## src/rtl/pal_pkg.sv

```systemverilog
// Shared FSM encoding, CRC polynomial and CRC byte-update helper for the
// PAL configuration loader.
package pal_pkg;

  typedef enum logic [2:0] {
    IDLE  = 3'd0,
    LOAD  = 3'd1,
    SHIFT = 3'd2,
    CHECK = 3'd3,
    DONE  = 3'd4,
    ERR   = 3'd5
  } pal_state_e;

  localparam logic [7:0] CRC8_POLY = 8'h07;

  // MSB-first CRC-8 over one byte, no reflection, no final XOR.
  function automatic logic [7:0] crc8_update(input logic [7:0] crc, input logic [7:0] data);
    logic [7:0] c;
    c = crc ^ data;
    for (int i = 0; i < 8; i++) begin
      if (c[7]) begin
        c = {c[6:0], 1'b0} ^ CRC8_POLY;
      end else begin
        c = {c[6:0], 1'b0};
      end
    end
    return c;
  endfunction

endpackage

```

## src/rtl/pal_crc8.sv

```systemverilog
// Combinational next-CRC for one accepted configuration byte.
module pal_crc8
  import pal_pkg::*;
(
  input  logic [7:0] crc,
  input  logic [7:0] data,
  output logic [7:0] crc_next
);

  // Next CRC from the running value and the incoming byte
  always_comb begin
    crc_next = crc8_update(crc, data);
  end

endmodule

```

## src/rtl/pal_cfg_loader.sv

```systemverilog
// Byte-to-serial PAL configuration loader: streams CFG_BITS bits LSB first,
// then checks a trailing CRC-8 byte before enabling the fabric.
module pal_cfg_loader
  import pal_pkg::*;
#(
  parameter int CFG_BITS = 600
) (
  input  logic       clk,
  input  logic       res_n,
  input  logic       start,
  input  logic [7:0] byte_data,
  input  logic       byte_valid,
  output logic       byte_ready,
  output logic       cfg,
  output logic       cfg_valid,
  output logic       pal_en,
  output logic       busy,
  output logic       err
);

  localparam int NUM_BYTES = (CFG_BITS + 7) / 8;
  localparam int LAST_BITS = CFG_BITS - 8 * (NUM_BYTES - 1);
  localparam int CNT_W     = (NUM_BYTES > 1) ? $clog2(NUM_BYTES) : 1;
  localparam logic [CNT_W-1:0] LAST_IDX   = CNT_W'(NUM_BYTES - 1);
  localparam logic [3:0]       LAST_NBITS = 4'(LAST_BITS);

  pal_state_e       state_r;
  logic [7:0]       shreg_r;
  logic [7:0]       crc_r;
  logic [CNT_W-1:0] byte_cnt_r;
  logic [3:0]       bit_cnt_r;
  logic             byte_ready_r;
  logic             cfg_r;
  logic             cfg_valid_r;
  logic             pal_en_r;
  logic             busy_r;
  logic             err_r;

  logic [7:0]       crc_next_s;
  logic             accept_s;
  logic             last_byte_s;
  logic [3:0]       byte_bits_s;

  pal_crc8 u_crc (
    .crc      (crc_r),
    .data     (byte_data),
    .crc_next (crc_next_s)
  );

  assign accept_s    = byte_valid & byte_ready_r;
  assign last_byte_s = (byte_cnt_r == LAST_IDX);
  // The final byte only carries LAST_BITS fabric bits; the rest are CRC-only padding.
  assign byte_bits_s = last_byte_s ? LAST_NBITS : 4'd8;

  // Loader FSM with all outputs registered alongside the state
  always_ff @(posedge clk or negedge res_n) begin
    if (!res_n) begin
      state_r      <= IDLE;
      shreg_r      <= 8'h00;
      crc_r        <= 8'h00;
      byte_cnt_r   <= '0;
      bit_cnt_r    <= 4'd0;
      byte_ready_r <= 1'b0;
      cfg_r        <= 1'b0;
      cfg_valid_r  <= 1'b0;
      pal_en_r     <= 1'b0;
      busy_r       <= 1'b0;
      err_r        <= 1'b0;
    end else begin
      case (state_r)
        IDLE, DONE, ERR: begin
          if (start) begin
            pal_en_r     <= 1'b0;
            err_r        <= 1'b0;
            crc_r        <= 8'h00;
            byte_cnt_r   <= '0;
            bit_cnt_r    <= 4'd0;
            busy_r       <= 1'b1;
            byte_ready_r <= 1'b1;
            state_r      <= LOAD;
          end
        end
        LOAD: begin
          if (accept_s) begin
            // Bit 0 goes out immediately so it is visible the cycle after acceptance.
            shreg_r      <= byte_data;
            crc_r        <= crc_next_s;
            cfg_r        <= byte_data[0];
            cfg_valid_r  <= 1'b1;
            bit_cnt_r    <= 4'd1;
            byte_ready_r <= 1'b0;
            state_r      <= SHIFT;
          end
        end
        SHIFT: begin
          if (bit_cnt_r >= byte_bits_s) begin
            cfg_r        <= 1'b0;
            cfg_valid_r  <= 1'b0;
            bit_cnt_r    <= 4'd0;
            byte_ready_r <= 1'b1;
            if (last_byte_s) begin
              state_r <= CHECK;
            end else begin
              byte_cnt_r <= byte_cnt_r + CNT_W'(1);
              state_r    <= LOAD;
            end
          end else begin
            cfg_r     <= shreg_r[bit_cnt_r[2:0]];
            bit_cnt_r <= bit_cnt_r + 4'd1;
          end
        end
        CHECK: begin
          if (accept_s) begin
            byte_ready_r <= 1'b0;
            busy_r       <= 1'b0;
            if (byte_data == crc_r) begin
              pal_en_r <= 1'b1;
              state_r  <= DONE;
            end else begin
              err_r   <= 1'b1;
              state_r <= ERR;
            end
          end
        end
        default: begin
          byte_ready_r <= 1'b0;
          cfg_r        <= 1'b0;
          cfg_valid_r  <= 1'b0;
          pal_en_r     <= 1'b0;
          busy_r       <= 1'b0;
          err_r        <= 1'b0;
          state_r      <= IDLE;
        end
      endcase
    end
  end

  // cfg_valid is the PAL shift enable, cfg its serial data, pal_en its enable.
  assign byte_ready = byte_ready_r;
  assign cfg        = cfg_r;
  assign cfg_valid  = cfg_valid_r;
  assign pal_en     = pal_en_r;
  assign busy       = busy_r;
  assign err        = err_r;

endmodule

```

## config.mk

```make
export PLATFORM = ihp-sg13g2
export DESIGN_NAME = pal_cfg_loader
export DESIGN_NICKNAME = d
export VERILOG_FILES = /design/src/rtl/pal_pkg.sv /design/src/rtl/pal_crc8.sv /design/src/rtl/pal_cfg_loader.sv
export SDC_FILE = /design/constraint.sdc
export NUM_CORES = 1
export LEC_CHECK = 0
export BUFFER_PORTS_ARGS = -buffer_cell sg13g2_buf_4
export CORE_MARGIN = 20
export CORE_UTILIZATION = 50
export CTS_CLUSTER_DIAMETER = 200
export DETAILED_ROUTE_END_ITERATION = 6
export GPL_ROUTABILITY_DRIVEN = 0
export PLACE_DENSITY = 0.76
export SLEW_MARGIN = 20
export SYNTH_ARGS = -nofsm -noshare
export SYNTH_HDL_FRONTEND = slang
export SYNTH_HIERARCHICAL = 1
export SYNTH_SLANG_ARGS = --single-unit
```

## constraint.sdc

```tcl
create_clock -name clk -period 1.03 [get_ports clk]
set_input_delay 0.1545 -clock clk [delete_from_list [all_inputs] [get_ports clk]]
set_output_delay 0.1545 -clock clk [all_outputs]
set_load 0.005 [all_outputs]
```

==> metrics.txt, run 1 <==
# TYPE chip_impl_metric gauge
chip_impl_metric{name="setup_viol",unit=""} 0
chip_impl_metric{name="p_clk_frac",unit=""} 0.117
chip_impl_metric{name="coreArea",unit="mm^2"} 0.00730
chip_impl_info{name="worstSetupPathType",value="reg2reg"} 1
chip_impl_info{name="post_synth_main_area_contributors",value="dfrbpq_1 45%, xnor2_1 8.6%, mux2_1 7.0%"} 1
chip_impl_metric{name="metal4_wirelength",unit="um"} 164
chip_impl_info{name="most_numerous_cell_in_the_yosys_netlist",value="dfrbpq_1"} 1
chip_impl_metric{name="cts_buffer_depth",unit=""} 2
chip_impl_metric{name="skew",unit="ns"} 0.00821
chip_impl_metric{name="dieHeight",unit="um"} 128
chip_impl_metric{name="worst_ep_required_time",unit="ns"} 1.13
chip_impl_metric{name="die_width",unit="um"} 128
chip_impl_metric{name="detailedRoute.firstPassIterationCount",unit=""} 4
chip_impl_metric{name="clk_pin_slew",unit="ns"} 0.05
chip_impl_metric{name="number_of_port_buffers",unit=""} 17
chip_impl_info{name="type_of_destination_of_the_critical_path",value="flop"} 1
chip_impl_metric{name="wl_metal2",unit="um"} 3380
chip_impl_metric{name="min_period_over_period",unit=""} 0.978
chip_impl_info{name="yosys_most_used_dff",value="dfrbpq_1"} 1
chip_impl_metric{name="first_global_vias",unit=""} 1774
chip_impl_metric{name="slew_violations",unit=""} 0
chip_impl_metric{name="rows",unit=""} 22
chip_impl_metric{name="diodes",unit=""} 0
chip_impl_metric{name="dpl.hpwl",unit="um"} 4830
chip_impl_metric{name="initial_utilization",unit=""} 0.533
chip_impl_metric{name="ioPinCount",unit=""} 18
chip_impl_info{name="cts_tree",value="done"} 1
chip_impl_metric{name="numCtsBuffers",unit=""} 9
chip_impl_metric{name="fmax",unit="MHz"} 992
chip_impl_metric{name="seqPwrFrac",unit=""} 0.525
chip_impl_metric{name="timing.slew.headroom",unit=""} 0.910
chip_impl_metric{name="holdWs",unit="ns"} 0.115
chip_impl_metric{name="route.detailed.vias_per_inst",unit=""} 6.01
chip_impl_metric{name="clock_sinks",unit=""} 36
chip_impl_metric{name="routedWlPerCell",unit="um"} 22.5
chip_impl_metric{name="gr-total-overflow",unit=""} 0
chip_impl_metric{name="num-fill-cells",unit=""} 388
chip_impl_metric{name="ctsHtreeMaxLevel",unit=""} 3
chip_impl_metric{name="drv_fanout",unit=""} 0
chip_impl_info{name="cell_type_with_the_largest_total_area_after_synthesis",value="dfrbpq_1"} 1
chip_impl_metric{name="switching_part_of_the_total",unit=""} 0.281
chip_impl_metric{name="grt_antenna_before_repair",unit=""} 0
chip_impl_info{name="grt_setup_unrepaired",value="yes"} 1
chip_impl_metric{name="syn2layout_area_growth",unit="%"} 16.9
chip_impl_metric{name="post-route-drc-count",unit=""} 0
chip_impl_metric{name="pwr-share-comb",unit=""} 0.357
chip_impl_metric{name="largest_net_degree_at_the_start_of_global_routing",unit=""} 9
chip_impl_metric{name="cap_viol_max_count",unit=""} 0
chip_impl_metric{name="buf_inv_stages_crit_path",unit=""} 1
chip_impl_metric{name="synth_xor_area_frac",unit=""} 0.108
chip_impl_metric{name="critical_path_arrival",unit="ns"} 1.11
chip_impl_info{name="min_path_type",value="in2reg"} 1
chip_impl_metric{name="synth.yosys.warnings",unit=""} 4
chip_impl_metric{name="worst_skew_pair.late_latency",unit="ns"} 0.22
chip_impl_metric{name="synth_cells",unit=""} 231
chip_impl_metric{name="yosysTopAreaCellShare",unit=""} 0.453
chip_impl_metric{name="synth_compound_gate_area_share",unit=""} 0.118
chip_impl_info{name="timing.critical_path.from_type",value="flop"} 1
chip_impl_metric{name="tap_cells",unit=""} 0
chip_impl_metric{name="finalHoldViolCount",unit=""} 0
chip_impl_metric{name="synth.area.mux_share",unit=""} 0.0896
chip_impl_info{name="critical_path.cell_chain",value="nor2b_2 > nand3_1 > buf_2 > a21oi_1 > mux2_1"} 1
chip_impl_info{name="run_status",value="finished clean"} 1
chip_impl_metric{name="finalWirelength",unit="um"} 6510
chip_impl_metric{name="grt_pass1_wl",unit="um"} 10700
chip_impl_metric{name="synth_fp_nets",unit=""} 243
chip_impl_metric{name="utilization",unit=""} 0.623
chip_impl_metric{name="final-seq-area",unit="mm^2"} 0.00177
chip_impl_metric{name="synthSimpleGateAreaFrac",unit=""} 0.200
chip_impl_metric{name="numnets_final",unit=""} 299
chip_impl_metric{name="worst_slew_pin_slew",unit="ns"} 0.226
chip_impl_metric{name="cpPeakStageDelay",unit="ns"} 0.22
chip_impl_metric{name="synth.cell_area",unit="mm^2"} 0.00389
chip_impl_metric{name="path_max_fanout",unit=""} 7
chip_impl_metric{name="power_density",unit="mW/mm^2"} 1250
chip_impl_metric{name="yosys.cell_types.count",unit=""} 31
chip_impl_metric{name="die_area",unit="mm^2"} 0.0164
chip_impl_info{name="critical-path-top-delay-family",value="simple AND/OR/NAND/NOR gates"} 1
chip_impl_metric{name="syn-mean-instance-area",unit="um^2"} 16.8
chip_impl_info{name="synth.top_cells.by_count",value="36 x dfrbpq_1, 30 x nand2_1, 23 x xnor2_1, 22 x o21ai_1, 15 x mux2_1"} 1
chip_impl_metric{name="synth_sequential_area_ratio",unit=""} 0.453
chip_impl_metric{name="synth-seq-cells",unit=""} 36
chip_impl_metric{name="dr.first_iter.drc_count",unit=""} 91
chip_impl_metric{name="grt_use_total",unit=""} 0.0577
chip_impl_info{name="cts.root.buffer_cell",value="buf_4"} 1
chip_impl_metric{name="finalWorstPathRequiredPeriod",unit="ns"} 1.01
chip_impl_metric{name="detailroute.via_count",unit=""} 1738
chip_impl_metric{name="internal-power",unit="mW"} 4.10
chip_impl_metric{name="area_of_the_multi_input_gates",unit="mm^2"} 0.00202
chip_impl_metric{name="final_layout_size_suffix_gt1_frac",unit=""} 0.183
chip_impl_info{name="dominant_combinational_cell_family_by_area_after_synthesis",value="simple AND/OR/NAND/NOR gates"} 1
chip_impl_info{name="cp_slowest_cell",value="dfrbpq_2"} 1
chip_impl_metric{name="vdd_drop_max",unit="uV"} 7890
chip_impl_metric{name="total_leakage_power",unit="nW"} 197
chip_impl_metric{name="detail-route-antenna-nets",unit=""} 0
chip_impl_metric{name="metal3RoutedLength",unit="um"} 2970
chip_impl_metric{name="net-switching-power",unit="mW"} 1.60
[logic make-up after synthesis]
logic type / count (synthesis)
AND/OR/NAND/NOR: 88
XOR/XNOR: 29
flip-flops: 36
buffers and inverters: 15
AO/OA/AOI/OAI: 46
multiplexers: 17
[stage by stage]
step | TNS (ns) | cells | total power [mW] | setup WS [ns] | instance area, um^2
CTS | 0 | 283 | 5.63 | 0.00939 | 4480
detailed placement | -0.0314 | 268 | 4.96 | -0.0136 | 4310
global placement | 0 | 268 | 4.91 | 0.0239 | 4310
finish | 0 | 289 | 5.70 | 0.0222 | 4550
floorplan | 0 | 231 | 4.40 | 0.0975 | 3890
global route | -0.0435 | 289 | 6.05 | -0.0168 | 4550
[final timing paths]
kind                            startpoint  slack, ns  cells past startpoint       endpoint
worst min-delay path                 start       0.12                      3     state_r[1]
worst max-delay path            state_r[1]       0.02                      5  byte_cnt_r[4]
worst min register to register         err       0.30                      2            err
max in group asynchronous            res_n       0.59                      2       crc_r[1]
min in group asynchronous            res_n       0.15                      1  byte_cnt_r[0]
worst max register to register  state_r[1]       0.02                      5  byte_cnt_r[4]
[placed cells by master, fill, tap and decap left out, drive strengths merged, types with 3 or more instances in the layout]
master  Yosys  layout
buf         8      62
dfrbpq     36      36
nand2      31      31
xnor2      23      23
o21ai      22      22
mux2       15      15
nor2       13      13
a21oi      12      12
inv         7      11
and2       10      10
nand3       7       7
xor2        6       6
nand2b      6       6
a21o        5       5
nor2b       5       5
a22oi       4       4
nand4       4       4
or2         3       3
a221oi      3       3
[layer usage]
metal	GRT usage	share of wire
Metal3	0.0931	0.46
Metal2	0.144	0.52
Metal5	0	0
Metal4	0	0.025
[timing repair]
item / CTS / global route
setup buffers: 2 / 6
pin swaps: 0 / 5
setup endpoints to repair: 5 / 19
hold buffers: 0 / 0
gates resized for setup: 0 / 8
[sequential cells by signal (all words and copies together) (netlist names)]
| register | flops |
|---|---|
| crc_r | 8 |
| shreg_r | 8 |
| byte_cnt_r | 7 |
| bit_cnt_r | 4 |
| state_r | 3 |
| busy | 1 |
| byte_ready | 1 |
| cfg | 1 |
| cfg_valid | 1 |
| err | 1 |
| pal_en | 1 |
[power groups by stage]
stage	logic, mW	clock network, mW	registers [mW]
2_1_floorplan	1.52	0	2.89
3_5_place_dp	1.94	0	3.01
3_3_place_gp	1.91	0	3.00
6_report	2.04	0.669	3.00
5_1_grt	2.24	0.747	3.06
4_1_cts	1.96	0.683	2.99
[layout make-up]
| cell class | count | area share |
|---|---|---|
| multi-input cells | 180 | 0.443 |
| flip-flops and latches | 36 | 0.389 |
| repair buffers | 53 | 0.126 |
| clock buffers | 9 | 0.0287 |
| inverters | 7 | 0.00838 |
| clock inverters | 4 | 0.00479 |
[tightest hold or removal path, cell delays in order]
cell,delay (ns)
buf_4,0.07
nand2_1,0.04
a22oi_1,0.05
Note: power is estimated with default switching activity, not from simulation.
==> inputs of run 2 (changes only) <==
--- a/config.mk
+++ b/config.mk
@@ -6,12 +6,14 @@
 export NUM_CORES = 1
 export LEC_CHECK = 0
 export BUFFER_PORTS_ARGS = -buffer_cell sg13g2_buf_4
+export CELL_PAD_IN_SITES_DETAIL_PLACEMENT = 1
+export CELL_PAD_IN_SITES_GLOBAL_PLACEMENT = 1
 export CORE_MARGIN = 20
-export CORE_UTILIZATION = 50
+export CORE_UTILIZATION = 48
 export CTS_CLUSTER_DIAMETER = 200
 export DETAILED_ROUTE_END_ITERATION = 6
 export GPL_ROUTABILITY_DRIVEN = 0
-export PLACE_DENSITY = 0.76
+export PLACE_DENSITY = 0.87
 export SLEW_MARGIN = 20
 export SYNTH_ARGS = -nofsm -noshare
 export SYNTH_HDL_FRONTEND = slang
==> metrics.txt, run 2 (synthesis results as in run 1) <==
# TYPE chip_impl_metric gauge
chip_impl_metric{name="finalWirelength",unit="um"} 7780
chip_impl_metric{name="coreArea",unit="mm^2"} 0.00780
chip_impl_info{name="worstSetupPathType",value="reg2reg"} 1
chip_impl_metric{name="dieHeight",unit="um"} 130
chip_impl_metric{name="power",unit="mW"} 5.90
chip_impl_metric{name="clock_sinks",unit=""} 36
chip_impl_metric{name="worst_skew_pair.late_latency",unit="ns"} 0.22
chip_impl_metric{name="worst_slew_pin_slew",unit="ns"} 0.228
chip_impl_metric{name="grt_pass1_wl",unit="um"} 12100
chip_impl_metric{name="syn2layout_area_growth",unit="%"} 18.4
chip_impl_metric{name="numnets_final",unit=""} 305
chip_impl_metric{name="detailedRoute.firstPassIterationCount",unit=""} 4
chip_impl_metric{name="clk_pin_slew",unit="ns"} 0.04
chip_impl_metric{name="cts-hold-fix-buffers",unit=""} 0
chip_impl_metric{name="rows",unit=""} 23
chip_impl_metric{name="ioPinCount",unit=""} 18
chip_impl_metric{name="utilization",unit=""} 0.590
chip_impl_metric{name="number_of_port_buffers",unit=""} 17
chip_impl_info{name="mostFrequentLayoutCells",value="33 x buf_1, 31 x dfrbpq_1, 30 x nand2_1"} 1
chip_impl_metric{name="setup_viol",unit=""} 0
chip_impl_info{name="cp_slowest_cell",value="dfrbpq_2"} 1
chip_impl_metric{name="gr-total-overflow",unit=""} 0
chip_impl_metric{name="metal3RoutedLength",unit="um"} 3240
chip_impl_info{name="type_of_destination_of_the_critical_path",value="flop"} 1
chip_impl_metric{name="dr.first_iter.drc_count",unit=""} 83
chip_impl_metric{name="numPlacedInstances",unit=""} 268
chip_impl_metric{name="diodes",unit=""} 0
chip_impl_info{name="min_path_type",value="in2reg"} 1
chip_impl_metric{name="cap_viol_max_count",unit=""} 0
chip_impl_metric{name="ctsHtreeMaxLevel",unit=""} 3
chip_impl_info{name="critical_path.cell_chain",value="buf_1 > nor2_2 > inv_1 > a221oi_1 > buf_1 > mux2_1"} 1
chip_impl_metric{name="final_cell_count_no_fill",unit=""} 295
chip_impl_metric{name="final_cell_area",unit="mm^2"} 0.00460
chip_impl_metric{name="grt_use_total",unit=""} 0.0634
chip_impl_metric{name="die_area",unit="mm^2"} 0.0169
chip_impl_metric{name="final_layout_size_suffix_gt1_frac",unit=""} 0.180
chip_impl_metric{name="skew",unit="ns"} 0.00504
chip_impl_metric{name="fmax",unit="MHz"} 1010
chip_impl_metric{name="slew_violations",unit=""} 0
chip_impl_metric{name="cts_buffer_depth",unit=""} 2
chip_impl_metric{name="detail-route-antenna-nets",unit=""} 0
chip_impl_metric{name="path_max_fanout",unit=""} 5
chip_impl_metric{name="dpl.hpwl",unit="um"} 5570
chip_impl_metric{name="buf_inv_stages_crit_path",unit=""} 3
chip_impl_metric{name="power_density",unit="mW/mm^2"} 1280
chip_impl_metric{name="layout_setup_ws",unit="ns"} 0.0418
chip_impl_metric{name="placedInstanceArea",unit="mm^2"} 0.00429
chip_impl_info{name="run_status",value="finished clean"} 1
chip_impl_metric{name="numCtsBuffers",unit=""} 9
chip_impl_metric{name="critical_path_arrival",unit="ns"} 1.09
chip_impl_metric{name="route.detailed.vias_per_inst",unit=""} 6.24
chip_impl_metric{name="detailroute.via_count",unit=""} 1842
chip_impl_metric{name="worst_ep_required_time",unit="ns"} 1.13
chip_impl_metric{name="cpPeakStageDelay",unit="ns"} 0.20
chip_impl_info{name="grt_setup_unrepaired",value="yes"} 1
chip_impl_info{name="critical-path-top-delay-family",value="buffers and inverters"} 1
chip_impl_metric{name="finalHoldViolCount",unit=""} 0
chip_impl_metric{name="metal4_wirelength",unit="um"} 186
chip_impl_info{name="timing.critical_path.from_type",value="flop"} 1
chip_impl_metric{name="finalWorstPathRequiredPeriod",unit="ns"} 0.988
chip_impl_metric{name="largest_net_degree_at_the_start_of_global_routing",unit=""} 9
chip_impl_info{name="reg.largest.list",value="crc_r x8, shreg_r x8, byte_cnt_r x7"} 1
chip_impl_metric{name="first_global_vias",unit=""} 1916
chip_impl_metric{name="vdd_drop_max",unit="uV"} 10200
chip_impl_metric{name="post-route-drc-count",unit=""} 0
chip_impl_metric{name="totalNegativeSetupSlack",unit="ns"} 0
chip_impl_info{name="critical-path-top-cell-by-count",value="buf_1"} 1
chip_impl_info{name="topRoutingLayerUsed",value="Metal5"} 1
chip_impl_info{name="cts_tree",value="done"} 1
chip_impl_metric{name="total_leakage_power",unit="nW"} 191
chip_impl_metric{name="initial_utilization",unit=""} 0.498
chip_impl_metric{name="die_width",unit="um"} 130
chip_impl_info{name="mostFrequentLayoutCell",value="buf_1"} 1
chip_impl_metric{name="holdWs",unit="ns"} 0.126
chip_impl_metric{name="place_worst_setup_slack",unit="ns"} -0.0308
chip_impl_metric{name="wl_metal2",unit="um"} 4340
chip_impl_metric{name="drv_fanout",unit=""} 0
chip_impl_metric{name="routedWlPerCell",unit="um"} 26.4
chip_impl_metric{name="timing.slew.headroom",unit=""} 0.909
chip_impl_metric{name="tap_cells",unit=""} 0
chip_impl_info{name="cts.root.buffer_cell",value="buf_4"} 1
chip_impl_metric{name="min_period_over_period",unit=""} 0.959
chip_impl_metric{name="grt_antenna_before_repair",unit=""} 0
[run 2: cell type report]
class	count	area (um^2)
clock inverters	4	21.8
flip-flops and latches	36	1770
inverters	7	38.1
clock buffers	9	131
multi-input cells	180	2030
fillers	532	3200
repair buffers	59	608
[run 2: routing by layer]
layer / vias up / GRT usage
Metal1: 952 / -
Metal2: 863 / 0.171
Metal3: 25 / 0.0931
Metal4: 2 / 0
Metal5: - / 0
[run 2: timing repair]
| item | in CTS | in global routing |
|---|---|---|
| resized for setup | 2 | 13 |
| endpoints found under the setup margin | 10 | 29 |
| pin swaps | 2 | 7 |
| setup buffers | 5 | 9 |
[run 2: final timing paths]
path                                 start             to  slack [ns]  depth (start not counted)
worst min register to register  shreg_r[3]     shreg_r[3]        0.32                          1
max in group asynchronous            res_n  byte_cnt_r[3]        0.60                          2
min in group asynchronous            res_n           busy        0.14                          1
worst max register to register  state_r[1]   bit_cnt_r[0]        0.04                          6
worst max-delay path            state_r[1]   bit_cnt_r[0]        0.04                          6
worst min-delay path                 start     state_r[1]        0.13                          3
[run 2: report_power, final]
part	internal, mW	switching [mW]	total, mW
sequential	2.65	0.353	3.01
combinational	1.16	1.06	2.21
clock	0.332	0.344	0.676
[run 2: worst register-to-register path, stage by stage (launching register included)]
cell and delay [ns]:
dfrbpq_2 0.20, buf_1 0.09, nor2_2 0.07, inv_1 0.05, a221oi_1 0.13, buf_1 0.15, mux2_1 0.18
==> inputs of run 3 (changes only) <==
--- a/config.mk
+++ b/config.mk
@@ -6,14 +6,11 @@
 export NUM_CORES = 1
 export LEC_CHECK = 0
 export BUFFER_PORTS_ARGS = -buffer_cell sg13g2_buf_4
-export CELL_PAD_IN_SITES_DETAIL_PLACEMENT = 1
-export CELL_PAD_IN_SITES_GLOBAL_PLACEMENT = 1
 export CORE_MARGIN = 20
-export CORE_UTILIZATION = 48
+export CORE_UTILIZATION = 40
 export CTS_CLUSTER_DIAMETER = 200
 export DETAILED_ROUTE_END_ITERATION = 6
-export GPL_ROUTABILITY_DRIVEN = 0
-export PLACE_DENSITY = 0.87
+export PLACE_DENSITY = 0.64
 export SLEW_MARGIN = 20
 export SYNTH_ARGS = -nofsm -noshare
 export SYNTH_HDL_FRONTEND = slang
==> metrics.txt, run 3 (synthesis results as in run 1) <==
# TYPE chip_impl_metric gauge
chip_impl_info{name="run_status",value="finished clean"} 1
chip_impl_metric{name="path_max_fanout",unit=""} 7
chip_impl_metric{name="area_of_the_multi_input_gates",unit="mm^2"} 0.00202
chip_impl_metric{name="fmax",unit="MHz"} 1010
chip_impl_metric{name="numPlacedInstances",unit=""} 266
chip_impl_metric{name="largest_net_degree_at_the_start_of_global_routing",unit=""} 9
chip_impl_metric{name="final-seq-area",unit="mm^2"} 0.00177
chip_impl_metric{name="routedWlPerCell",unit="um"} 23.9
chip_impl_metric{name="utilization",unit=""} 0.484
chip_impl_metric{name="final_cell_count_no_fill",unit=""} 282
chip_impl_metric{name="worst_skew_pair.late_latency",unit="ns"} 0.23
chip_impl_metric{name="numnets_final",unit=""} 292
chip_impl_metric{name="slew_violations",unit=""} 0
chip_impl_metric{name="total_leakage_power",unit="nW"} 322
chip_impl_metric{name="worst_ep_required_time",unit="ns"} 1.14
chip_impl_metric{name="num-fill-cells",unit=""} 552
chip_impl_metric{name="number_of_port_buffers",unit=""} 17
chip_impl_metric{name="timing.slew.headroom",unit=""} 0.911
chip_impl_metric{name="power_density",unit="mW/mm^2"} 1260
chip_impl_metric{name="rows",unit=""} 25
chip_impl_metric{name="dieHeight",unit="um"} 139
chip_impl_metric{name="grt_use_total",unit=""} 0.0518
chip_impl_metric{name="worst_slew_pin_slew",unit="ns"} 0.222
chip_impl_metric{name="finalWorstPathRequiredPeriod",unit="ns"} 0.993
chip_impl_metric{name="dr.first_iter.drc_count",unit=""} 62
chip_impl_metric{name="syn2layout_area_growth",unit="%"} 15.8
chip_impl_metric{name="post-route-drc-count",unit=""} 0
chip_impl_metric{name="setup_viol",unit=""} 0
chip_impl_metric{name="clk_pin_slew",unit="ns"} 0.05
chip_impl_info{name="worstSetupPathType",value="reg2reg"} 1
chip_impl_metric{name="power",unit="mW"} 5.67
chip_impl_metric{name="initial_utilization",unit=""} 0.418
chip_impl_metric{name="finalHoldViolCount",unit=""} 0
chip_impl_metric{name="dpl.hpwl",unit="um"} 5200
chip_impl_metric{name="drv_fanout",unit=""} 0
chip_impl_metric{name="finalWirelength",unit="um"} 6730
chip_impl_info{name="critical-path-top-delay-family",value="simple AND/OR/NAND/NOR gates"} 1
chip_impl_info{name="cts.root.buffer_cell",value="buf_4"} 1
chip_impl_metric{name="cpPeakStageDelay",unit="ns"} 0.21
chip_impl_info{name="cts_tree",value="done"} 1
chip_impl_info{name="type_of_destination_of_the_critical_path",value="flop"} 1
chip_impl_metric{name="cap_viol_max_count",unit=""} 0
chip_impl_metric{name="grt_pass1_wl",unit="um"} 11200
chip_impl_info{name="timing.critical_path.from_type",value="flop"} 1
chip_impl_info{name="mostFrequentLayoutCells",value="30 x nand2_1, 30 x dfrbpq_1, 28 x buf_4"} 1
chip_impl_info{name="cp_slowest_cell",value="dfrbpq_2"} 1
chip_impl_metric{name="ioPinCount",unit=""} 18
chip_impl_metric{name="gr-total-overflow",unit=""} 0
chip_impl_metric{name="detail-route-antenna-nets",unit=""} 0
chip_impl_metric{name="detailroute.via_count",unit=""} 1734
chip_impl_metric{name="cts_buffer_depth",unit=""} 2
chip_impl_metric{name="numCtsBuffers",unit=""} 9
chip_impl_metric{name="skew",unit="ns"} 0.00947
chip_impl_metric{name="final_layout_size_suffix_gt1_frac",unit=""} 0.191
chip_impl_info{name="min_path_type",value="in2reg"} 1
chip_impl_metric{name="diodes",unit=""} 0
chip_impl_info{name="reg.largest.list",value="crc_r x8, shreg_r x8, byte_cnt_r x7"} 1
chip_impl_metric{name="die_area",unit="mm^2"} 0.0192
chip_impl_metric{name="coreArea",unit="mm^2"} 0.00930
chip_impl_metric{name="min_period_over_period",unit=""} 0.964
chip_impl_metric{name="vdd_drop_max",unit="uV"} 8610
chip_impl_metric{name="critical_path_arrival",unit="ns"} 1.10
chip_impl_metric{name="first_global_vias",unit=""} 1874
chip_impl_metric{name="place_congestion",unit=""} 0.472
chip_impl_metric{name="detailedRoute.firstPassIterationCount",unit=""} 4
chip_impl_metric{name="grt_antenna_before_repair",unit=""} 0
chip_impl_metric{name="buf_inv_stages_crit_path",unit=""} 1
chip_impl_metric{name="ctsHtreeMaxLevel",unit=""} 3
chip_impl_info{name="grt_setup_unrepaired",value="yes"} 1
chip_impl_info{name="critical_path.cell_chain",value="nor2b_2 > nand3_1 > buf_8 > a21oi_1 > mux2_1"} 1
chip_impl_metric{name="tap_cells",unit=""} 0
chip_impl_metric{name="clock_sinks",unit=""} 36
chip_impl_metric{name="die_width",unit="um"} 139
chip_impl_metric{name="route.detailed.vias_per_inst",unit=""} 6.15
## run 3: cell count changes in the layout (fill, tap and decap cells not counted)
cell      change
dfrbpq_2      +1
dfrbpq_1      -1
buf_2         +1
inv_2         +1
nor2b_2       +1
a21oi_1       +3
inv_1         -1
nor2b_1       -1
buf_1        -14
a21oi_2       -3
## run 3: repair_timing
| item | 4_1_cts | 5_1_grt |
|---|---|---|
| setup endpoints to repair | 0 | 26 |
| hold buffers | 0 | 0 |
| setup buffers | 0 | 3 |
| resized for setup | 0 | 13 |
| endpoints found under the hold margin | 0 | 0 |
## run 3: tightest hold or removal path, delay by kind of cell
family	cells	cell delay [ns]
compound gates	1	0.06
simple gates	1	0.04
buf+inv	1	0.07
## run 3: per-layer routing
metal   global-route usage  routed length [um]
Metal2               0.132                3610
Metal3              0.0810                3020
Metal4                   0                  99
Metal5                   0                   0
## run 3: worst paths after layout
kind | cells past startpoint | startpoint | endpoint | slack, ns
min reg2reg | 2 | err | err | 0.32
min in group asynchronous | 1 | res_n | busy | 0.14
max in group asynchronous | 2 | res_n | shreg_r[4] | 0.60
max | 5 | state_r[1] | byte_cnt_r[5] | 0.04
min | 3 | start | state_r[1] | 0.13
max reg2reg | 5 | state_r[1] | byte_cnt_r[5] | 0.04
## run 3: where the power goes
part / internal [mW] / switching (mW) / total, mW
clock network: 0.332 / 0.337 / 0.669
logic: 1.09 / 0.916 / 2.00
registers: 2.66 / 0.343 / 3.00
## run 3: metrics by stage
step	setup TNS [ns]	hold WS, ns	worst slack [ns]	cell area (um^2)
2_1_floorplan	0	0.252	0.0975	3890
3_3_place_gp	0	0.287	0.0186	4290
3_5_place_dp	0	0.302	0.0189	4290
4_1_cts	0	0.114	0.00662	4440
5_1_grt	-0.0237	0.108	-0.0237	4500
6_report	0	0.128	0.0369	4500
## run 3: layout make-up
| class | count | share of cell area |
|---|---|---|
| multi-input cells | 180 | 0.449 |
| flip-flops and latches | 36 | 0.394 |
| repair buffers | 46 | 0.114 |
| clock buffers | 9 | 0.0290 |
| inverters | 7 | 0.00886 |
| clock inverters | 4 | 0.00483 |
